`config.mk`:
```
export PLATFORM = ihp-sg13g2
export DESIGN_NAME = n_2_hs_player
export DESIGN_NICKNAME = d
export VERILOG_FILES = /design/src/rtl/n_2_hs_player.sv
export SDC_FILE = /design/constraint.sdc
export NUM_CORES = 1
export LEC_CHECK = 0
export BUFFER_PORTS_ARGS = -buffer_cell sg13g2_buf_2
export CAP_MARGIN = 20
export CORE_MARGIN = 25
export CORE_UTILIZATION = 50
export CTS_CLUSTER_SIZE = 8
export DETAILED_ROUTE_END_ITERATION = 7
export GPL_TIMING_DRIVEN = 0
export PLACE_DENSITY = 0.74
export SETUP_SLACK_MARGIN = 0.05
export SYNTH_ARGS = -nofsm -noshare
export SYNTH_HDL_FRONTEND = slang
export SYNTH_SLANG_ARGS = --single-unit
```
`constraint.sdc`:
```
create_clock -name clk -period 1.4 [get_ports clk]
set_input_delay 0.14 -clock clk [delete_from_list [all_inputs] [get_ports clk]]
set_output_delay 0.14 -clock clk [all_outputs]
set_load 0.05 [all_outputs]
```
`src/rtl/n_2_hs_player.sv`:
```
// Hand-sign player: queues finger counts (1-10) in a small FIFO and shows each
// as a 5-bit hand-sign code for HOLD_CYCLES, followed by GAP_CYCLES blank cycles.
module n_2_hs_player #(
  parameter int HOLD_CYCLES = 4,
  parameter int GAP_CYCLES  = 1,
  parameter int FIFO_DEPTH  = 4
) (
  input  logic       clk,
  input  logic       rst,
  input  logic [3:0] n_in,
  input  logic       n_valid,
  output logic       n_ready,
  output logic [4:0] hs,
  output logic       hs_valid,
  output logic       err,
  output logic       busy
);

  localparam int AW   = (FIFO_DEPTH > 1) ? $clog2(FIFO_DEPTH) : 1;
  localparam int MAXC = (HOLD_CYCLES > GAP_CYCLES) ? HOLD_CYCLES : GAP_CYCLES;
  localparam int TW   = (MAXC > 1) ? $clog2(MAXC) : 1;
  localparam logic [TW-1:0] HOLD_LOAD = TW'(HOLD_CYCLES - 1);
  localparam logic [TW-1:0] GAP_LOAD  = TW'((GAP_CYCLES > 0) ? GAP_CYCLES - 1 : 0);

  typedef enum logic [1:0] {IDLE, SHOW, GAP} state_t;

  state_t        state_q, state_d;
  logic [TW-1:0] tmr_q, tmr_d;
  logic [4:0]    hs_q, hs_d;
  logic          hs_valid_q, hs_valid_d;
  logic          err_q;

  logic [3:0]    mem_q [FIFO_DEPTH];
  logic [AW:0]   wr_ptr_q, rd_ptr_q;
  logic          empty, full, in_range, accept, push, pop, next_slot;
  logic [3:0]    head;

  function automatic logic [4:0] encode(input logic [3:0] n);
    case (n)
      4'd1:    encode = 5'b00001;
      4'd2:    encode = 5'b00011;
      4'd3:    encode = 5'b00111;
      4'd4:    encode = 5'b01111;
      4'd5:    encode = 5'b11111;
      4'd6:    encode = 5'b11110;
      4'd7:    encode = 5'b11100;
      4'd8:    encode = 5'b11000;
      4'd9:    encode = 5'b10000;
      default: encode = 5'b00000;
    endcase
  endfunction

  // Pointers carry one extra wrap bit so full and empty are distinguishable.
  assign empty    = (wr_ptr_q == rd_ptr_q);
  assign full     = (wr_ptr_q[AW] != rd_ptr_q[AW]) &&
                    (wr_ptr_q[AW-1:0] == rd_ptr_q[AW-1:0]);
  assign in_range = (n_in != 4'd0) && (n_in <= 4'd10);
  assign accept   = n_valid && !full;
  assign push     = accept && in_range;
  assign head     = mem_q[rd_ptr_q[AW-1:0]];

  always_ff @(posedge clk) begin
    if (push) mem_q[wr_ptr_q[AW-1:0]] <= n_in;
  end

  always_ff @(posedge clk or posedge rst) begin
    if (rst) begin
      wr_ptr_q   <= '0;
      rd_ptr_q   <= '0;
      state_q    <= IDLE;
      tmr_q      <= '0;
      hs_q       <= '0;
      hs_valid_q <= 1'b0;
      err_q      <= 1'b0;
    end else begin
      if (push) wr_ptr_q <= wr_ptr_q + 1'b1;
      if (pop)  rd_ptr_q <= rd_ptr_q + 1'b1;
      state_q    <= state_d;
      tmr_q      <= tmr_d;
      hs_q       <= hs_d;
      hs_valid_q <= hs_valid_d;
      err_q      <= accept && !in_range;
    end
  end

  always_comb begin
    state_d    = state_q;
    tmr_d      = tmr_q;
    hs_d       = hs_q;
    hs_valid_d = hs_valid_q;
    pop        = 1'b0;
    next_slot  = 1'b0;
    case (state_q)
      IDLE: next_slot = 1'b1;
      SHOW: begin
        if (tmr_q != '0) begin
          tmr_d = tmr_q - 1'b1;
        end else if (GAP_CYCLES > 0) begin
          hs_d       = 5'b00000;
          hs_valid_d = 1'b0;
          tmr_d      = GAP_LOAD;
          state_d    = GAP;
        end else begin
          next_slot = 1'b1;
        end
      end
      GAP: begin
        if (tmr_q != '0) tmr_d = tmr_q - 1'b1;
        else             next_slot = 1'b1;
      end
      default: state_d = IDLE;
    endcase
    // Back-to-back slots load straight into SHOW so the period stays fixed.
    if (next_slot) begin
      if (!empty) begin
        pop        = 1'b1;
        hs_d       = encode(head);
        hs_valid_d = 1'b1;
        tmr_d      = HOLD_LOAD;
        state_d    = SHOW;
      end else begin
        hs_d       = 5'b00000;
        hs_valid_d = 1'b0;
        state_d    = IDLE;
      end
    end
  end

  assign n_ready  = !full;
  assign hs       = hs_q;
  assign hs_valid = hs_valid_q;
  assign err      = err_q;
  assign busy     = (state_q != IDLE) || !empty;

endmodule

```
==> summary.txt, run 1 <==
Die
  – Core ar.: between 5000 and 6000 um^2
  – Tap cells: 0
  – FP Rows: 19
  – Die area: between 15,000 and 20,000 um^2
  – Die height: between 100 and 150 um
  – Initial Util: between 50% and 60%
  – I/O Pins: 16
  – Die W: 126.4 um

Job
  – Max_cap viols: 0

Layout
  – Share of layout cells above drive strength 1: 15.87%
  – Layout area overhead: 16.16%
  – Commonest non-fill, non-tap cell in the layout: dfrbpq_1
  – Fin cells: 189
  – Util after Layout: just over 60%
  – Filler instances: approximately 270
  – Fin area: 3391 um^2
  – Most frequent cells in the layout: dfrbpq_1 (33), mux2_1 (16), tiehi (16)
  – Final net count: around 190
  – N_diodes: 0

GRT
  – Pin count of the biggest net entering global routing: 9
  – Total gr overflow: 0
  – Vias in the first global route: between 1,000 and 1,500
  – GRT Util Overall: 3.987%
  – First-pass GRT wire length: approximately 6900 um
  – Initial antenna violation count: 0

Synth
  – Simple-Gate Fraction of Synth Area: a little over an eighth
  – Synth Cell Area: about 2900 um^2
  – Post-synthesis xor/xnor area fraction: between 4 and 5%
  – Synth Register Bits: 33
  – Sequential-to-total area share from yosys stat: a little under three fifths
  – Mux cell area share after synthesis: ~15%
  – Largest family of logic cells by synthesized area: multiplexers
  – Synth Warn #: 1
  – Synth cell types: 27
  – Compound-Gate Fraction of Synth Area: under 10%
  – Most used DFF post-synth: dfrbpq_1
  – Synth Area per Inst: around 21 um^2
  – Gate Count Post-Synth: 137

STA
  – PnR worst setup slack: between 0.1 and 0.15 ns
  – Worst Skew: approximately 0.0043 ns
  – Measured slew at the worst slew-check pin: about 0.40 ns
  – Relative slew margins: a little over four fifths
  – Max-fanout violation count: 0
  – Tcrit/Tclk final: 91.86%
  – Final setup violation count: 0
  – Final Hold Viols: 0
  – Fmax: about 0.78 GHz
  – Fin. max-slew vios: 0
  – Fin Hold WS: around 0.11 ns
  – Setup TNS Final: 0 ns
  – Post-layout min period: about 1.3 ns

Detailed routing
  – Drt wl/cell: between 20 and 25 um
  – Final ANT Viol Nets: 0
  – Avg Vias per Cell: 6.016
  – DRC: 0
  – DRT iter0 DRCs: ~130
  – WL final: 4409 um
  – 1st-pass router iterations: 4
  – DR vias: 1,137

Placement
  – Count of input and output buffers: 15
  – HPWL Detailed: 3273 um
  – Final Wtd Congestion: around 0.49
  – Post-place setup slack: 0.1464 ns
  – Placed inst area: ~3200 um^2
  – Dpl cells: about 170

Power and ir drop
  – Maximum vdd drop: around 5.7 mV
  – Switching Fraction: 28.71%
  – Seq pwr share: slightly above 50%
  – Final Total Pwr: just over 4 mW
  – Pwr dens: between 1000 and 1500 nW/um^2
  – Internal power: between 2 and 3 mW
  – P_sw: roughly 1.2 mW
  – Leakage: between 100 and 150 nW
  – Combinational Power Share: between 30% and 40%
  – Clock share of power: a little under an eighth

Min path
  – Worst Hold Class: primary input to flop

Setup path
  – Worst Path Required: 1.26 ns
  – CP Launch Type: flop
  – WS Path Type: flop to output pin
  – Critical Path AT: approximately 1.2 ns
  – Critical Path End Type: output pin
  – Max Fanout on Critical Path: 8

Clock network
  – Clock insertion delay at the later pin of the skew report: about 0.22 ns
  – Root Buffer: buf_4
  – Htree depth: 3
  – Reg clk slew, reported paths: approximately 0.04 ns
  – CTS tree: built
  – Hold Buf Count CTS: 0
  – Max clock buf depth: 2
  – TritonCTS Sinks: 33
  – CTS Buf Count: 9

Status
  – Status: completed
-- routing by layer --
metal	GRT usage (%)	routed length, um
Metal4	0	174
Metal2	10.52	2395
Metal5	0	0
Metal3	5.952	1839
-- cells by family (layout without fill, tap and decap cells) --
group	after synthesis	count (layout)
XOR/XNOR	9	9
AND/OR/NAND/NOR	44	44
buffers and inverters	8	45
flip-flops	33	33
multiplexers	20	20
AO/OA/AOI/OAI	22	22
other	1	16
-- sequential cells by signal, indices dropped and copies added (netlist names) --
register  cells
err           1
hs            5
hs_valid      1
mem_q        16
rd_ptr_q      3
state_q       2
tmr_q         2
wr_ptr_q      3
-- synth_stat cells (2+ instances only) --
library cell | instances | area (um^2)
a21o_1 | 4 | 50.80
a21oi_1 | 3 | 27.22
and2_1 | 3 | 27.22
buf_1 | 2 | 14.52
dfrbpq_1 | 33 | 1617
inv_1 | 3 | 16.33
mux2_1 | 16 | 290.3
mux4_1 | 4 | 152.4
nand2_1 | 11 | 79.83
nand2b_1 | 3 | 27.22
nand3_1 | 4 | 36.29
nand4_1 | 6 | 65.32
nor2_1 | 8 | 58.06
nor2b_1 | 3 | 27.22
nor3_1 | 2 | 18.14
o21ai_1 | 12 | 108.9
or2_1 | 2 | 18.14
xnor2_1 | 9 | 130.6
-- timing repair --
item                                    in CTS  in global routing
setup buffers                                0                  4
resized for setup                            0                  2
endpoints found under the setup margin       0                  5
-- critical path, stage by stage, from the launching register on --
cell	delay [ns]
dfrbpq_1	0.21
buf_16	0.10
xnor2_1	0.10
nand3_1	0.10
buf_2	0.11
nor2_1	0.10
nand2b_1	0.10
buf_4	0.12
-- worst paths after layout --
kind                             start     endpoint  slack [ns]  depth (start not counted)
setup / recovery           rd_ptr_q[0]         busy        0.11                          7
hold / removal                 n_valid          err        0.11                          3
setup reg to reg           rd_ptr_q[0]  mem_q[2][2]        0.15                          6
hold reg to reg                  hs[3]        hs[3]        0.28                          2
max in group asynchronous          rst     hs_valid        0.68                          4
min in group asynchronous          rst        hs[4]        0.18                          2
-- final cells by class --
type	instances	area (um^2)	area share, %
sequential	33	1617	47.67
clock buffer	9	130.6	3.852
clock inverter	7	38.10	1.124
multi-input combinational	95	1181	34.83
timing repair buffer	21	192.3	5.671
tie	16	116.1	3.424
buffer	5	99.79	2.943
inverter	3	16.33	0.4815
-- power groups by stage --
stage          Clock (mW)  Combinational, mW  Sequential [mW]
2_1_floorplan           0               1.11             2.16
3_3_place_gp            0               1.42             2.10
3_5_place_dp            0               1.47             2.12
4_1_cts             0.492               1.47             2.10
5_1_grt             0.536               1.67             2.14
6_report            0.476               1.52             2.10
No activity file was read; power rests on OpenSTA's default activity.
==> inputs of run 2 (changes only) <==
- CORE_ASPECT_RATIO: default -> 1.4
- TNS_END_PERCENT: default -> 1
==> summary.txt, run 2 (synthesized netlist as in run 1, its figures left out) <==
Power and ir drop
  – Pwr dens: 1212 nW/um^2 (+0.44%)
  – Leakage: 154.1 nW (+3.7%)
  – Maximum vdd drop: 9.131 mV (+61%)

STA
  – Fin. max-slew vios: 0 (unchanged)
  – Measured slew at the worst slew-check pin: 0.3873 ns (-0.009123 ns)
  – Max-fanout violation count: 0 (unchanged)
  – Setup TNS Final: 0 ns (unchanged)
  – PnR worst setup slack: 0.1591 ns (+0.04525 ns)
  – Worst Skew: 0.003902 ns (-0.0003518 ns)
  – Post-layout min period: 1.241 ns (-0.04524 ns)
  – Tcrit/Tclk final: 88.63% (-3.2 points)
  – Final Hold Viols: 0 (unchanged)
  – Final setup violation count: 0 (unchanged)
  – RSZ-0062 raised after global routing: no
  – Relative slew margins: 84.55% (+0.36 points)
  – Fmax: 0.8059 GHz (+3.6%)

Detailed routing
  – DRC: 0 (unchanged)
  – WL final: 4483 um (+1.7%)
  – Final ANT Viol Nets: 0 (unchanged)
  – 1st-pass router iterations: 4 (unchanged)
  – DRT iter0 DRCs: 78 (-42%)
  – DR vias: 1,108 (-2.6%)
  – Avg Vias per Cell: 5.894 (-2.0%)
  – Drt wl/cell: 23.85 um (+2.2%)

GRT
  – Pin count of the biggest net entering global routing: 9 (unchanged)
  – GRT Util Overall: 4.207% (+0.22 points)
  – Total gr overflow: 0 (unchanged)
  – Initial antenna violation count: 0 (unchanged)
  – First-pass GRT wire length: 7128 um (+3.2%)
  – Vias in the first global route: 1,120 (-0.18%)

Clock network
  – Max clock buf depth: 2 (unchanged)
  – CTS Buf Count: 9 (unchanged)
  – Clock insertion delay at the later pin of the skew report: 0.22 ns (about the same)
  – TritonCTS Sinks: 33 (unchanged)
  – Reg clk slew, reported paths: 0.04 ns (about the same)
  – Root Buffer: buf_4
  – Htree depth: 3 (unchanged)
  – CTS tree: built

Setup path
  – CP Launch Type: flop
  – Bufs and invs on worst path: 2 (-1)
  – Critical Path End Type: flop
  – Worst Path Required: 1.49 ns (+0.23 ns)
  – Max Fanout on Critical Path: 8 (unchanged)
  – Critical path cell sequence: buf_16, xnor2_1, nand3b_1, buf_4, nand4_1, mux2_1
  – R2R Setup Slk: 0.16 ns (about the same)
  – Worst path max stage delay: 0.34 ns (+0.13 ns)
  – WS Path Type: flop to flop
  – Critical Path AT: 1.34 ns (+0.19 ns)
  – Crit path max-delay cell type: nand4_1
  – Cell family with most CP delay: simple AND/OR/NAND/NOR gates

Die
  – Die area: 16,090 um^2 (+0.68%)
  – Tap cells: 0 (unchanged)
  – Initial Util: 52.60% (-1.0 points)
  – I/O Pins: 16 (unchanged)
  – FP Rows: 23 (+4)
  – Die W: 114.6 um (-9.4%)
  – Die height: 140.4 um (+11%)
  – Core ar.: 5550 um^2 (+1.9%)

Layout
  – Share of layout cells above drive strength 1: 17.02% (+1.1 points)
  – Layout area overhead: 15.85%
  – Util after Layout: 60.93% (-1.3 points)
  – N_diodes: 0 (unchanged)
  – Most frequent cells in the layout: dfrbpq_1 (30), mux2_1 (16), tiehi (16)
  – Multi-input gate area: 1181 um^2 (unchanged)
  – Final net count: 190 (-0.52%)
  – Number of flip-flops in the largest register: 16 (unchanged)
  – Register Area: 1622 um^2 (+0.34%)
  – Commonest non-fill, non-tap cell in the layout: dfrbpq_1
  – Fin area: 3382 um^2 (-0.27%)
  – Filler instances: 289 (+5.5%)

Placement
  – Placed inst area: 3179 um^2 (unchanged)
  – Post-place setup slack: 0.1645 ns (+0.01813 ns)
  – Final Wtd Congestion: 0.4751 (-3.5%)
  – HPWL Detailed: 3458 um (+5.6%)
  – Count of input and output buffers: 15 (unchanged)

Job
  – Max_cap viols: 0 (unchanged)

Min path
  – Worst Hold Class: primary input to flop

Status
  – Status: completed
run 2: timing repair:
| action | in CTS | in global routing |
|---|---|---|
| setup buffers | 0 | 3 |
| hold buffers | 0 | 0 |
| endpoints found under the setup margin | 0 | 6 |
| gates resized for setup | 0 | 5 |
run 2: worst paths after layout:
path | start | endpoint | depth (start not counted)
max reg2reg | rd_ptr_q[0] | mem_q[0][0] | 6
min in group asynchronous | rst | rd_ptr_q[1] | 2
max | rd_ptr_q[0] | mem_q[0][0] | 6
min reg2reg | hs[4] | hs[4] | 2
min | n_valid | err | 3
max in group asynchronous | rst | state_q[1] | 4
run 2: per-layer routing:
metal / up-vias / GRT usage, % / wire (um)
Metal5: - / 0 / 0
Metal4: 0 / 0 / 98
Metal3: 19 / 5.720 / 1704
Metal2: 493 / 11.74 / 2680
Metal1: 596 / - / -
run 2: power by group:
part / total, mW / internal, mW / switching, mW
logic: 1.51 / 0.768 / 0.746
clock network: 0.473 / 0.250 / 0.223
registers: 2.11 / 1.90 / 0.208
run 2: tightest hold or removal path: cells and delay by family:
family	cells	cell delay, ns
AND/OR/NAND/NOR	2	0.07
buffers and inverters	1	0.09
run 2: stage by stage:
stage	hold slack (ns)	instances	total power, mW
after floorplan	0.2220	152	3.269
after global placement	0.2735	167	3.524
after detailed placement	0.2753	169	3.594
after CTS	0.1095	185	4.085
after global routing	0.1158	188	4.338
final	0.1164	188	4.098
run 2: layout make-up:
class                           count  area share (%)
Clock inverter                      7           1.127
Tie cell                           16           3.433
Multi-Input combinational cell     95           34.93
Buffer                              5           2.951
Timing Repair Buffer               20           5.258
Sequential cell                    33           47.96
Inverter                            3          0.4828
Clock buffer                        9           3.863
==> inputs of run 3 (changes only) <==
- PLACE_DENSITY: 0.74 -> 0.71
==> summary.txt, run 3 (synthesized netlist as in run 1, its figures left out) <==
Clock network
  – Clock insertion delay at the later pin of the skew report: 0.22 ns (about the same)
  – CTS tree: built
  – Reg clk slew, reported paths: 0.04 ns (about the same)
  – Root Buffer: buf_4
  – CTS Buf Count: 9 (unchanged)
  – Htree depth: 3 (unchanged)
  – Max clock buf depth: 2 (unchanged)
  – TritonCTS Sinks: 33 (unchanged)

Die
  – Tap cells: 0 (unchanged)
  – Die W: 114.6 um (unchanged)
  – Initial Util: 52.60% (unchanged)
  – I/O Pins: 16 (unchanged)
  – Die height: 140.4 um (unchanged)
  – Die area: 16,090 um^2 (unchanged)
  – Core ar.: 5550 um^2 (unchanged)
  – FP Rows: 23 (unchanged)

STA
  – Fin Hold WS: 0.1089 ns (-0.007534 ns)
  – Fin. max-slew vios: 0 (unchanged)
  – PnR worst setup slack: 0.1293 ns (-0.02985 ns)
  – Final setup violation count: 0 (unchanged)
  – RSZ-0062 raised after global routing: yes
  – Worst Skew: 0.003557 ns (-0.0003455 ns)
  – Setup TNS Final: 0 ns (unchanged)
  – Post-layout min period: 1.271 ns (+0.02985 ns)
  – Max-fanout violation count: 0 (unchanged)
  – Measured slew at the worst slew-check pin: 0.4167 ns (+0.02934 ns)
  – Fmax: 0.7870 GHz (-2.3%)
  – Relative slew margins: 83.38% (-1.2 points)
  – Tcrit/Tclk final: 90.77% (+2.1 points)
  – Final Hold Viols: 0 (unchanged)

GRT
  – GRT Util Overall: 4.453% (+0.25 points)
  – First-pass GRT wire length: 7408 um (+3.9%)
  – Total gr overflow: 0 (unchanged)
  – Vias in the first global route: 1,153 (+2.9%)
  – Pin count of the biggest net entering global routing: 9 (unchanged)
  – Initial antenna violation count: 0 (unchanged)

Setup path
  – Max Fanout on Critical Path: 8 (unchanged)
  – CP Launch Type: flop
  – Critical Path End Type: flop
  – Worst Path Required: 1.50 ns (about the same)
  – WS Path Type: flop to flop
  – Critical Path AT: 1.37 ns (+0.03 ns)

Layout
  – Layout area overhead: 15.60%
  – Share of layout cells above drive strength 1: 17.20% (+0.18 points)
  – Final net count: 188 (-1.1%)
  – Fin cells: 186 (-1.1%)
  – N_diodes: 0 (unchanged)
  – Most frequent cells in the layout: dfrbpq_1 (31), mux2_1 (16), tiehi (16)
  – Commonest non-fill, non-tap cell in the layout: dfrbpq_1
  – Number of flip-flops in the largest register: 16 (unchanged)

Detailed routing
  – Drt wl/cell: 24.91 um (+4.5%)
  – Metal3 wire len: 1813 um (+6.4%)
  – Top sig layer: Metal4
  – DRT iter0 DRCs: 122 (+56%)
  – Avg Vias per Cell: 6.242 (+5.9%)
  – Metal4 Wirelength: 106 um (+8.2%)
  – 1st-pass router iterations: 4 (unchanged)
  – WL final: 4634 um (+3.4%)
  – Final ANT Viol Nets: 0 (unchanged)
  – DRC: 0 (unchanged)
  – DR vias: 1,161 (+4.8%)
  – WL Metal2: 2715 um (+1.3%)

Power and ir drop
  – Pwr dens: 1218 nW/um^2 (+0.49%)
  – Maximum vdd drop: 8.009 mV (-12%)
  – Leakage: 152.9 nW (-0.81%)
  – Final Total Pwr: 4.109 mW (+0.27%)

Placement
  – Count of input and output buffers: 15 (unchanged)
  – HPWL Detailed: 3468 um (+0.29%)
  – Final Wtd Congestion: 0.4636 (-2.4%)
  – Dpl cells: 169 (unchanged)
  – Post-place setup slack: 0.1410 ns (-0.02347 ns)

Min path
  – Worst Hold Class: primary input to flop

Job
  – Max_cap viols: 0 (unchanged)

Status
  – Status: completed
## run 3: path summary, 6_finish.rpt
check                                 start     endpoint  slack (ns)  cells after the start
worst min-delay path                n_valid          err        0.11                      3
worst max-delay path            rd_ptr_q[1]  mem_q[1][2]        0.13                      6
min in group asynchronous               rst  rd_ptr_q[1]        0.18                      2
worst max register to register  rd_ptr_q[1]  mem_q[1][2]        0.13                      6
max in group asynchronous               rst  rd_ptr_q[2]        0.66                      4
worst min register to register        hs[2]        hs[2]        0.29                      2
## run 3: report_power, final
| part | internal [mW] | total [mW] | switching (mW) |
|---|---|---|---|
| sequential | 1.90 | 2.12 | 0.216 |
| clock | 0.250 | 0.481 | 0.231 |
| combinational | 0.765 | 1.51 | 0.748 |
## run 3: cell type report
class / count / area, um^2
fillers: 303 / 2175
flip-flops and latches: 33 / 1620
multi-input cells: 95 / 1185
repair buffers: 18 / 163.3
clock buffers: 9 / 130.6
tie cells: 16 / 116.1
plain buffers: 5 / 105.2
clock inverters: 7 / 38.10
inverters: 3 / 16.33
## run 3: timing repair
| item | 4_1_cts | 5_1_grt |
|---|---|---|
| setup buffers | 0 | 1 |
| hold buffers | 0 | 0 |
| resized for setup | 1 | 5 |
| pin swaps | 0 | 2 |
| endpoints found under the setup margin | 1 | 9 |
## run 3: metrics by stage
stage          instance area [um^2]  utilization [%]
6_report                       3375            60.80
5_1_grt                        3375            60.80
4_1_cts                        3349            60.35
3_5_place_dp                   3179            57.27
3_3_place_gp                   3164            57.01
2_1_floorplan                  3028                -
## run 3: critical path: stages (launching register included)
cell and delay (ns):
dfrbpq_1 0.19, buf_8 0.09, xnor2_1 0.11, nand3b_1 0.06
buf_4 0.11, nand4_1 0.36, mux2_1 0.22
## run 3: metal layers
layer / vias up / global-route usage (%)
Metal2: 534 / 12.56
Metal4: 0 / 0
Metal1: 598 / -
Metal5: - / 0
Metal3: 29 / 5.950
